--- config.mk ---
export PLATFORM = ihp-sg13g2
export DESIGN_NAME = riscv_booth4_multiplier
export DESIGN_NICKNAME = d
export VERILOG_FILES = /design/src/rtl/riscv_booth4_multiplier.sv
export SDC_FILE = /design/constraint.sdc
export NUM_CORES = 1
export LEC_CHECK = 0
export BUFFER_PORTS_ARGS = -buffer_cell sg13g2_buf_4
export CAP_MARGIN = 20
export CORE_ASPECT_RATIO = 1.5
export CORE_UTILIZATION = 55
export CTS_CLUSTER_DIAMETER = 100
export DETAILED_ROUTE_END_ITERATION = 7
export GPL_ROUTABILITY_DRIVEN = 0
export PLACE_DENSITY = 0.75
export SYNTH_ARGS = -nofsm -noshare
export SYNTH_HDL_FRONTEND = slang
export SYNTH_SLANG_ARGS = --single-unit
export TNS_END_PERCENT = 1
--- constraint.sdc ---
create_clock -name i_riscv_mul_clk -period 6.5 [get_ports i_riscv_mul_clk]
set_input_delay 0.975 -clock i_riscv_mul_clk [delete_from_list [all_inputs] [get_ports i_riscv_mul_clk]]
set_output_delay 0.975 -clock i_riscv_mul_clk [all_outputs]
set_load 0.1 [all_outputs]
--- src/rtl/riscv_booth4_multiplier.sv ---
// Purpose : sequential radix-4 (modified Booth) multiplier for RV32M/RV64M MUL, MULH, MULHSU, MULHU, MULW.
// Latency : accept edge t -> valid in cycle t+N+1 (N = XLEN/2+1, 17 for MULW); zero operand -> t+1.
// Backpressure: none; start is sampled only in IDLE and dropped otherwise, busy stalls the pipe, kill aborts.
//
// Ports:
//   i_riscv_mul_clk / i_riscv_mul_rst   clock (rising edge) / asynchronous active-high reset
//   i_riscv_mul_start, i_riscv_mul_kill request / pipeline flush (kill wins over start)
//   i_riscv_mul_op                      000 MUL, 001 MULH, 010 MULHSU, 011 MULHU, 100 MULW (RV64 only)
//   i_riscv_mul_rs1data / rs2data       multiplicand / multiplier
//   o_riscv_mul_product                 result, held until the next accepted operation completes
//   o_riscv_mul_valid / o_riscv_mul_busy one-cycle result strobe / operation in flight
module riscv_booth4_multiplier #(
    parameter int XLEN = 64
) (
    input  logic            i_riscv_mul_clk,
    input  logic            i_riscv_mul_rst,
    input  logic            i_riscv_mul_start,
    input  logic            i_riscv_mul_kill,
    input  logic [2:0]      i_riscv_mul_op,
    input  logic [XLEN-1:0] i_riscv_mul_rs1data,
    input  logic [XLEN-1:0] i_riscv_mul_rs2data,
    output logic [XLEN-1:0] o_riscv_mul_product,
    output logic            o_riscv_mul_valid,
    output logic            o_riscv_mul_busy
);

    localparam int W    = XLEN + 2;        // two guard bits let MULHU/MULHSU operands stay positive
    localparam int N    = W / 2;
    localparam int NW   = 17;              // MULW works on a 34-bit extension
    localparam int AW   = 2 * W + 1;
    localparam int CW   = $clog2(N);
    localparam int WLSB = W - 2 * NW;      // product LSB position after only NW steps

    localparam logic [CW-1:0] LAST_FULL = CW'(N - 1);
    localparam logic [CW-1:0] LAST_W    = CW'(NW - 1);

    localparam logic [2:0] OP_MUL    = 3'b000;
    localparam logic [2:0] OP_MULHSU = 3'b010;
    localparam logic [2:0] OP_MULHU  = 3'b011;
    localparam logic [2:0] OP_MULW   = 3'b100;

    typedef enum logic [1:0] {S_IDLE, S_CALC, S_DONE} state_t;

    state_t          r_state, w_state_nxt;
    logic [CW-1:0]   r_count;
    logic [AW-1:0]   r_acc;
    logic            r_yprev;
    logic [W-1:0]    r_x;
    logic [2:0]      r_op;
    logic [XLEN-1:0] r_product;

    logic [2:0]      w_op;
    logic [W-1:0]    w_x_ext, w_y_ext;
    logic            w_zero, w_accept, w_last;
    logic [W:0]      w_x1, w_x2, w_addend, w_sum;
    logic [AW-1:0]   w_acc_nxt;
    logic [2:0]      w_digit;
    logic [31:0]     w_w32;
    logic [XLEN-1:0] w_result;
    logic            w_unused_acc;

    // Reserved encodings, and MULW on RV32, behave as plain MUL.
    always_comb begin
        w_op = i_riscv_mul_op;
        if (i_riscv_mul_op > OP_MULW || (i_riscv_mul_op == OP_MULW && XLEN != 64))
            w_op = OP_MUL;
    end

    always_comb begin
        w_x_ext = {{2{i_riscv_mul_rs1data[XLEN-1]}}, i_riscv_mul_rs1data};
        w_y_ext = {{2{i_riscv_mul_rs2data[XLEN-1]}}, i_riscv_mul_rs2data};
        case (w_op)
            OP_MULHSU: w_y_ext = {2'b00, i_riscv_mul_rs2data};
            OP_MULHU: begin
                w_x_ext = {2'b00, i_riscv_mul_rs1data};
                w_y_ext = {2'b00, i_riscv_mul_rs2data};
            end
            OP_MULW: begin
                w_x_ext = W'($signed(i_riscv_mul_rs1data[31:0]));
                w_y_ext = W'($signed(i_riscv_mul_rs2data[31:0]));
            end
            default: ;
        endcase
    end

    assign w_zero   = (w_x_ext == '0) || (w_y_ext == '0);
    assign w_accept = (r_state == S_IDLE) && i_riscv_mul_start && !i_riscv_mul_kill;
    assign w_last   = (r_count == ((r_op == OP_MULW) ? LAST_W : LAST_FULL));

    // Booth digit from the two lowest unconsumed multiplier bits plus the last bit shifted out.
    assign w_digit = {r_acc[1], r_acc[0], r_yprev};
    assign w_x1    = {r_x[W-1], r_x};
    assign w_x2    = {r_x, 1'b0};

    always_comb begin
        case (w_digit)
            3'b001, 3'b010: w_addend = w_x1;
            3'b011:         w_addend = w_x2;
            3'b100:         w_addend = -w_x2;
            3'b101, 3'b110: w_addend = -w_x1;
            default:        w_addend = '0;
        endcase
    end

    assign w_sum     = r_acc[AW-1:W] + w_addend;
    assign w_acc_nxt = {{2{w_sum[W]}}, w_sum, r_acc[W-1:2]};

    // Result is taken from the post-step accumulator so product and valid appear together.
    assign w_w32 = w_acc_nxt[WLSB+31:WLSB];
    always_comb begin
        case (r_op)
            OP_MUL:  w_result = w_acc_nxt[XLEN-1:0];
            OP_MULW: w_result = XLEN'($signed(w_w32));
            default: w_result = w_acc_nxt[2*XLEN-1:XLEN];
        endcase
    end

    assign w_unused_acc = ^w_acc_nxt[AW-1:2*XLEN];

    always_comb begin
        w_state_nxt = r_state;
        case (r_state)
            S_IDLE:  if (w_accept) w_state_nxt = w_zero ? S_DONE : S_CALC;
            S_CALC:  if (w_last) w_state_nxt = S_DONE;
            S_DONE:  w_state_nxt = S_IDLE;
            default: w_state_nxt = S_IDLE;
        endcase
        if (i_riscv_mul_kill) w_state_nxt = S_IDLE;
    end

    always_ff @(posedge i_riscv_mul_clk or posedge i_riscv_mul_rst) begin
        if (i_riscv_mul_rst) r_state <= S_IDLE;
        else                 r_state <= w_state_nxt;
    end

    always_ff @(posedge i_riscv_mul_clk or posedge i_riscv_mul_rst) begin
        if (i_riscv_mul_rst) begin
            r_count   <= '0;
            r_acc     <= '0;
            r_yprev   <= 1'b0;
            r_x       <= '0;
            r_op      <= OP_MUL;
            r_product <= '0;
        end else if (r_state == S_CALC && !i_riscv_mul_kill) begin
            r_acc   <= w_acc_nxt;
            r_yprev <= r_acc[1];
            if (w_last) r_product <= w_result;
            else        r_count   <= r_count + 1'b1;
        end else if (w_accept) begin
            r_x     <= w_x_ext;
            r_op    <= w_op;
            r_acc   <= {{(W+1){1'b0}}, w_y_ext};
            r_yprev <= 1'b0;
            r_count <= '0;
            if (w_zero) r_product <= '0;
        end
    end

    assign o_riscv_mul_product = r_product;
    assign o_riscv_mul_valid   = (r_state == S_DONE);
    assign o_riscv_mul_busy    = (r_state != S_IDLE);

endmodule

# Word-level counts from Yosys, hierarchy flattened
# Index checks and enable logic that the tools add are counted.
# word_totals
ff_bits,275
output_inout_bits,66
# op_classes
n_addsub,4
n_lt_le_gt_ge,1
eq_ne,17
muxes,22
n_bitwise,1
reduce_logical,19
# op_table
op,n
$pmux W67 S4,1
$mux W133,2
$pmux W66 S2,2
$mux W64,4
$neg A67 Y67,2
$logic_not A66 Y1,2
$pmux W64 S2,1
$add A67 B67 Y67,1
$mux W6,4
$eq A3 B3 Y1 const B,5
$eq A3 B2 Y1 const B,4
$mux W2,4
$add A6 B1 Y6 const B,1
$eq A6 B6 Y1,1
$ne A3 B3 Y1 const B,2
$reduce_and A2 Y1,3
$reduce_bool A2 Y1,3
$reduce_or A2 Y1,3
$ne A2 B2 Y1 const B,2
$pmux W2 S2,1
$eq A3 B1 Y1 const B,1
$gt A3 B3 Y1 const B,1
$logic_and A1 B1 Y1,3
$logic_not A3 Y1,1
9 further kinds,10

# Longest topological paths before layout
# depth
depth_word,11
mapped_depth,34
depth_no_buf,22

# Worst setup path before layout
# No wires, ideal clock.
# synth_path
path_kind,reg2reg
start,reg r_x[19]
end,reg r_acc[129]
setup_time_ps,128
arrival_time_ps,3714
t_required_ps,6372
setup_slack_ps,2658
stages_incl_launch_ff,33
period_less_slack_ps,3842
path_cell_list,dfrbpq_1 > buf_4 > or4_1 > buf_2 > or3_1 > buf_2 > or4_1 > buf_4 > or4_1 > buf_2 > or4_1 > buf_1 > nor4_1 > o21ai_1 > o21ai_1 > a221oi_1 > buf_1 > xnor2_1 > nand4_1 > nand2b_1 > nand2b_1 > o21ai_1 > or4_1 > buf_4 > and3_2 > buf_8 > a221oi_1 > nand2b_1 > a21o_1 > buf_2 > mux2_1 > xnor2_1 > o21ai_1
# synth_via
elab_chain_len,4
# synth_lines
element,line_no,text
"start, declared",48,logic [W-1:0] r_x;
"start signal, assigned",150,r_x <= w_x_ext;
$neg A67 Y67 (on tied branches),"100, 99",
$pmux W67 S4 (*),96,case (w_digit)
$add A67 B67 Y67 (*),105,assign w_sum = r_acc[AW-1:W] + w_addend;
$mux W133 (*),144,end else if (r_state == S_CALC && !i_riscv_mul_kill) begin
"end signal, assigned",145,r_acc <= w_acc_nxt;
"end signal, assigned",152,"r_acc <= {{(W+1){1'b0}}, w_y_ext};"
"end, declared",46,logic [AW-1:0] r_acc;
# Mark *: on every way between the ends. The rest lies on a longest branch, timed or not.
# A chain may end at the register's enable or synchronous reset.

# Worst setup path in the final report
# layout_path
start,reg r_x[2]
end,reg r_product[57] (netlist: o_riscv_mul_product[57])
# layout_via
elab_chain_len,6
# layout_lines
element,line_no,text
$neg A67 Y67 (on tied branches),"100, 99",
$pmux W67 S4 (*),96,
$add A67 B67 Y67 (*),105,
$pmux W64 S2 (*),111,case (r_op)
$mux W64 (*),147,if (w_last) r_product <= w_result;
$mux W64 (*),144,
"end signal, assigned",147,
"end, declared",50,logic [XLEN-1:0] r_product;
# Mark *: on every way between the ends. The rest lies on a longest branch, timed or not. The select of a mux whose other input is x is not followed.

==> metrics.md <==
| Metric | Value |
|---|---|
| Switching power | `2700 uW` |
| Cts hold-fix bufs | `0` |
| Gr usage total | `0.145` |
| Die height | `approximately 360 um` |
| Die width | `250 um` |
| Synth Register Bits | `~270` |
| Post-Syn Area per Cell | `between 10 and 15 sq um` |
| Placed cell count | `around 3000` |
| Seq pwr share | `0.404` |
| Slew headroom | `0.686` |
| Clock power share | `0.217` |
| CORE AREA | `0.0680 sq mm` |
| Worst-case hold slack | `between 0.2 and 0.3 ns` |
| Std cell rows | `84` |
| Worst-path cell chain | `nor4_1, nand3_1, nor3_1, buf_1, a22oi_1, o21ai_1, xor2_1, and2_1, a221oi_1, or3_1, nor3_1, nand4_1, nand4_1, a221oi_1, o21ai_1, or4_1, and4_1, nor4_2, a221oi_1, nand3b_1, o21ai_1, or3_1, nand3_1` |
| Gr busiest metal | `Metal2` |
| CP Max Fanout | `8` |
| Syn_nets | `3056` |
| Placed inst area | `about 0.04 sq mm` |
| Final min period | `approximately 5.2 ns` |
| Synth Cell Area | `0.0380 sq mm` |
| Clock Skews | `~0.0062 ns` |
| Starting Density | `0.559` |
| First-pass GRT wire length | `151000 um` |
| Final Hold Fails | `0` |
| CTS clk-pin slew, worst paths | `around 0.02 ns` |
| Crit path launch type | `flop` |
| Final setup violation count | `0` |
| Seq/Total Area, Yosys | `0.351` |
| Final WL | `101000 um` |
| Worst slew pin tran | `0.787 ns` |
| Sink Count | `between 200 and 300` |
| Fmax | `a little under 200 MHz` |
| Synth Instances | `2921` |
| Post-synth top area share | `0.351` |
| Share of layout cells above drive strength 1 | `0.0876` |
| Setup TNS | `0 ns` |
| Gate power share | `0.380` |
| CP arrival | `5.31 ns` |
| VDD IR-drop max | `3.38 mV` |
| I/O pins | `201` |
| WL/cell | `32.6 um` |
| TritonCTS Buffers | `43` |
| Final instance area | `approximately 0.042 sq mm` |
| Yosys warns | `1` |
| Area grow syn2layout | `11.0%` |
| Status | `finished clean` |
| Worst-Skew Late Latency | `around 0.27 ns` |
| Htree depth | `3` |
| CP max stage cell | `a221oi_1` |
| Initial antenna violation count | `0` |
| GR Util Metal2 | `0.393` |
| Fill count | `3639` |
| Tapcell Cnt | `0` |
| Slew Limit Fails | `0` |
| Sw frac | `0.358` |
| Worst setup path class | `reg -> reg` |
| Worst Hold Class | `reg -> reg` |
| P_int | `4840 uW` |
| Crit path buffers/inverters | `1` |
| Pleak | `1.87 uW` |
| Finished Layout Cells | `around 3100` |
| Max clock buf depth | `3` |
| Final period utilization | `0.795` |
| Metal3 capacity usage during global routing | `0.190` |
| Max_cap viols | `0` |
| TritonCTS clock tree | `built` |
| Post-DP HPWL | `approximately 83000 um` |
| Synth area leader | `dfrbpq_1` |
| CTS root buffer | `buf_16` |
| DRT iter0 DRCs | `2403` |
| Crit path required time | `6.64 ns` |
| GRT Metal4 Usage | `0.0195` |
| CTS resizes | `0` |
| Final ANT Viol Nets | `0` |
| Die area | `0.0891 sq mm` |
| Cell Pwr Density | `about 180 mW/mm^2` |
| Total Power | `7540 uW` |
| Synth top area cells | `dfrbpq_1 35%, o21ai_1 10%, buf_1 5.6%, nand2_1 5.3%, a21oi_1 4.5%` |
| Post-synth cell types | `38` |
| Vias/cell | `7.36` |
| R2R Setup Slk | `1.33 ns` |
| Port Buffer Count | `200` |
| Pin count of the biggest net entering global routing | `9` |
| Cell family with most CP delay | `simple AND/OR/NAND/NOR gates` |
| CP max stage delay | `between 0.5 and 0.6 ns` |
| GR Overflow Total | `0` |
| Via count | `22743` |
| Number of max-fanout violations in the final report | `0` |
| RSZ-0062 raised after global routing | `false` |
| Vias in the first global route | `20609` |
| First drt pass iteration count | `5` |
| Nets | `3223` |
| Post-CTS Setup Bufs | `0` |
| Ant diodes | `0` |
| Remaining DRCs | `0` |
| Worst Setup End Kind | `flop` |
[per-layer routing]
layer   vias up  wire [um]  part of all wire
Metal5        -        101            0.0010
Metal2    10567      50300              0.50
Metal3     1504      38200              0.38
Metal4       20      12100              0.12
Metal1    10652          -                 -
[metrics by stage]
stage               worst slack (ns)  utilization
floorplan                      0.725            -
global route                   0.891        0.620
global placement                1.66        0.588
CTS                             1.45        0.620
detailed placement              1.47        0.588
finish                          1.33        0.620
[cell usage after synthesis (all sizes together)]
| master | number |
|---|---|
| xnor2 | 72 |
| nor2 | 226 |
| nand3 | 65 |
| inv | 178 |
| a22oi | 127 |
| buf | 372 |
| nor3 | 109 |
| and3 | 15 |
| a21oi | 192 |
| o21ai | 434 |
| xor2 | 47 |
| a21o | 50 |
| nand2 | 279 |
| mux2 | 35 |
| a221oi | 72 |
| or3 | 16 |
| nor2b | 41 |
| nand2b | 67 |
| and2 | 48 |
| dfrbpq | 272 |
| or2 | 27 |
| and4 | 18 |
| nand4 | 52 |
| or4 | 11 |
| nor4 | 75 |
| nand3b | 21 |
[cell families (layout without fill, tap and decap cells)]
group / Yosys count / after routing / share of synthesized area
simple gates: 1070 / 1070 / 0.250
compound gates: 875 / 875 / 0.230
buf+inv: 550 / 721 / 0.107
flops: 272 / 272 / 0.351
xor+xnor: 119 / 119 / 0.0455
mux: 35 / 35 / 0.0167
[sequential cells by signal, indices dropped and copies added (netlist names)]
signal and flops:
r_state 2, r_count 6, r_op 3, r_x 65, r_acc 131, r_yprev 1, o_riscv_mul_product 64
[worst register-to-register path, delay by kind of cell, from the launching register on]
kind                      cells  stage delay [ns]
buffers and inverters         1             0.26
AOI/OAI and AO/OA             7             1.65
xor gates and xnor gates      1             0.20
and+or+nand+nor              14             2.71
DFF                           1             0.23
[layout make-up]
| class | instances | area, sq um | area share |
|---|---|---|---|
| multi-input combinational | 2099 | 20600 | 0.489 |
| sequential | 272 | 13300 | 0.316 |
| timing repair buffer | 494 | 5040 | 0.119 |
| clock buffer | 49 | 2220 | 0.0527 |
| inverter | 178 | 969 | 0.0230 |
[power by group through the flow]
stage / Clock [uW] / Combinational [uW] / Sequential, uW
after CTS: 1630 / 2810 / 3040
after global routing: 1690 / 3120 / 3080
after detailed placement: 0 / 2790 / 3060
after global placement: 0 / 2720 / 3040
final: 1630 / 2860 / 3050
after floorplan: 0 / 2210 / 2880
[placed cells by master, fill, tap and decap left out, drive strengths merged]
master	instances
nand3	65
mux2	35
buf	543
a221oi	72
or3	16
nand4	52
inv	178
nor4	75
and2	48
xnor2	72
nand2	279
a21o	50
and4	18
nor2b	41
nor2	226
o21ai	434
a21oi	192
and3	15
xor2	47
or4	11
a22oi	127
nor3	109
or2	27
nand3b	21
dfrbpq	272
nand2b	67
[path summary, 6_finish.rpt]
kind | from | end | depth (start not counted)
hold reg to reg | r_acc[72]$_DFFE_PP0P_ | r_acc[72]$_DFFE_PP0P_ | 2
min in group asynchronous | i_riscv_mul_rst | o_riscv_mul_product[59]$_DFFE_PP0P_ | 2
hold / removal | r_acc[72]$_DFFE_PP0P_ | r_acc[72]$_DFFE_PP0P_ | 2
max in group asynchronous | i_riscv_mul_rst | o_riscv_mul_product[19]$_DFFE_PP0P_ | 8
setup reg to reg | r_x[2]$_DFFE_PP0P_ | o_riscv_mul_product[57]$_DFFE_PP0P_ | 23
setup / recovery | r_x[2]$_DFFE_PP0P_ | o_riscv_mul_product[57]$_DFFE_PP0P_ | 23
No activity file was read; power rests on OpenSTA's default activity.
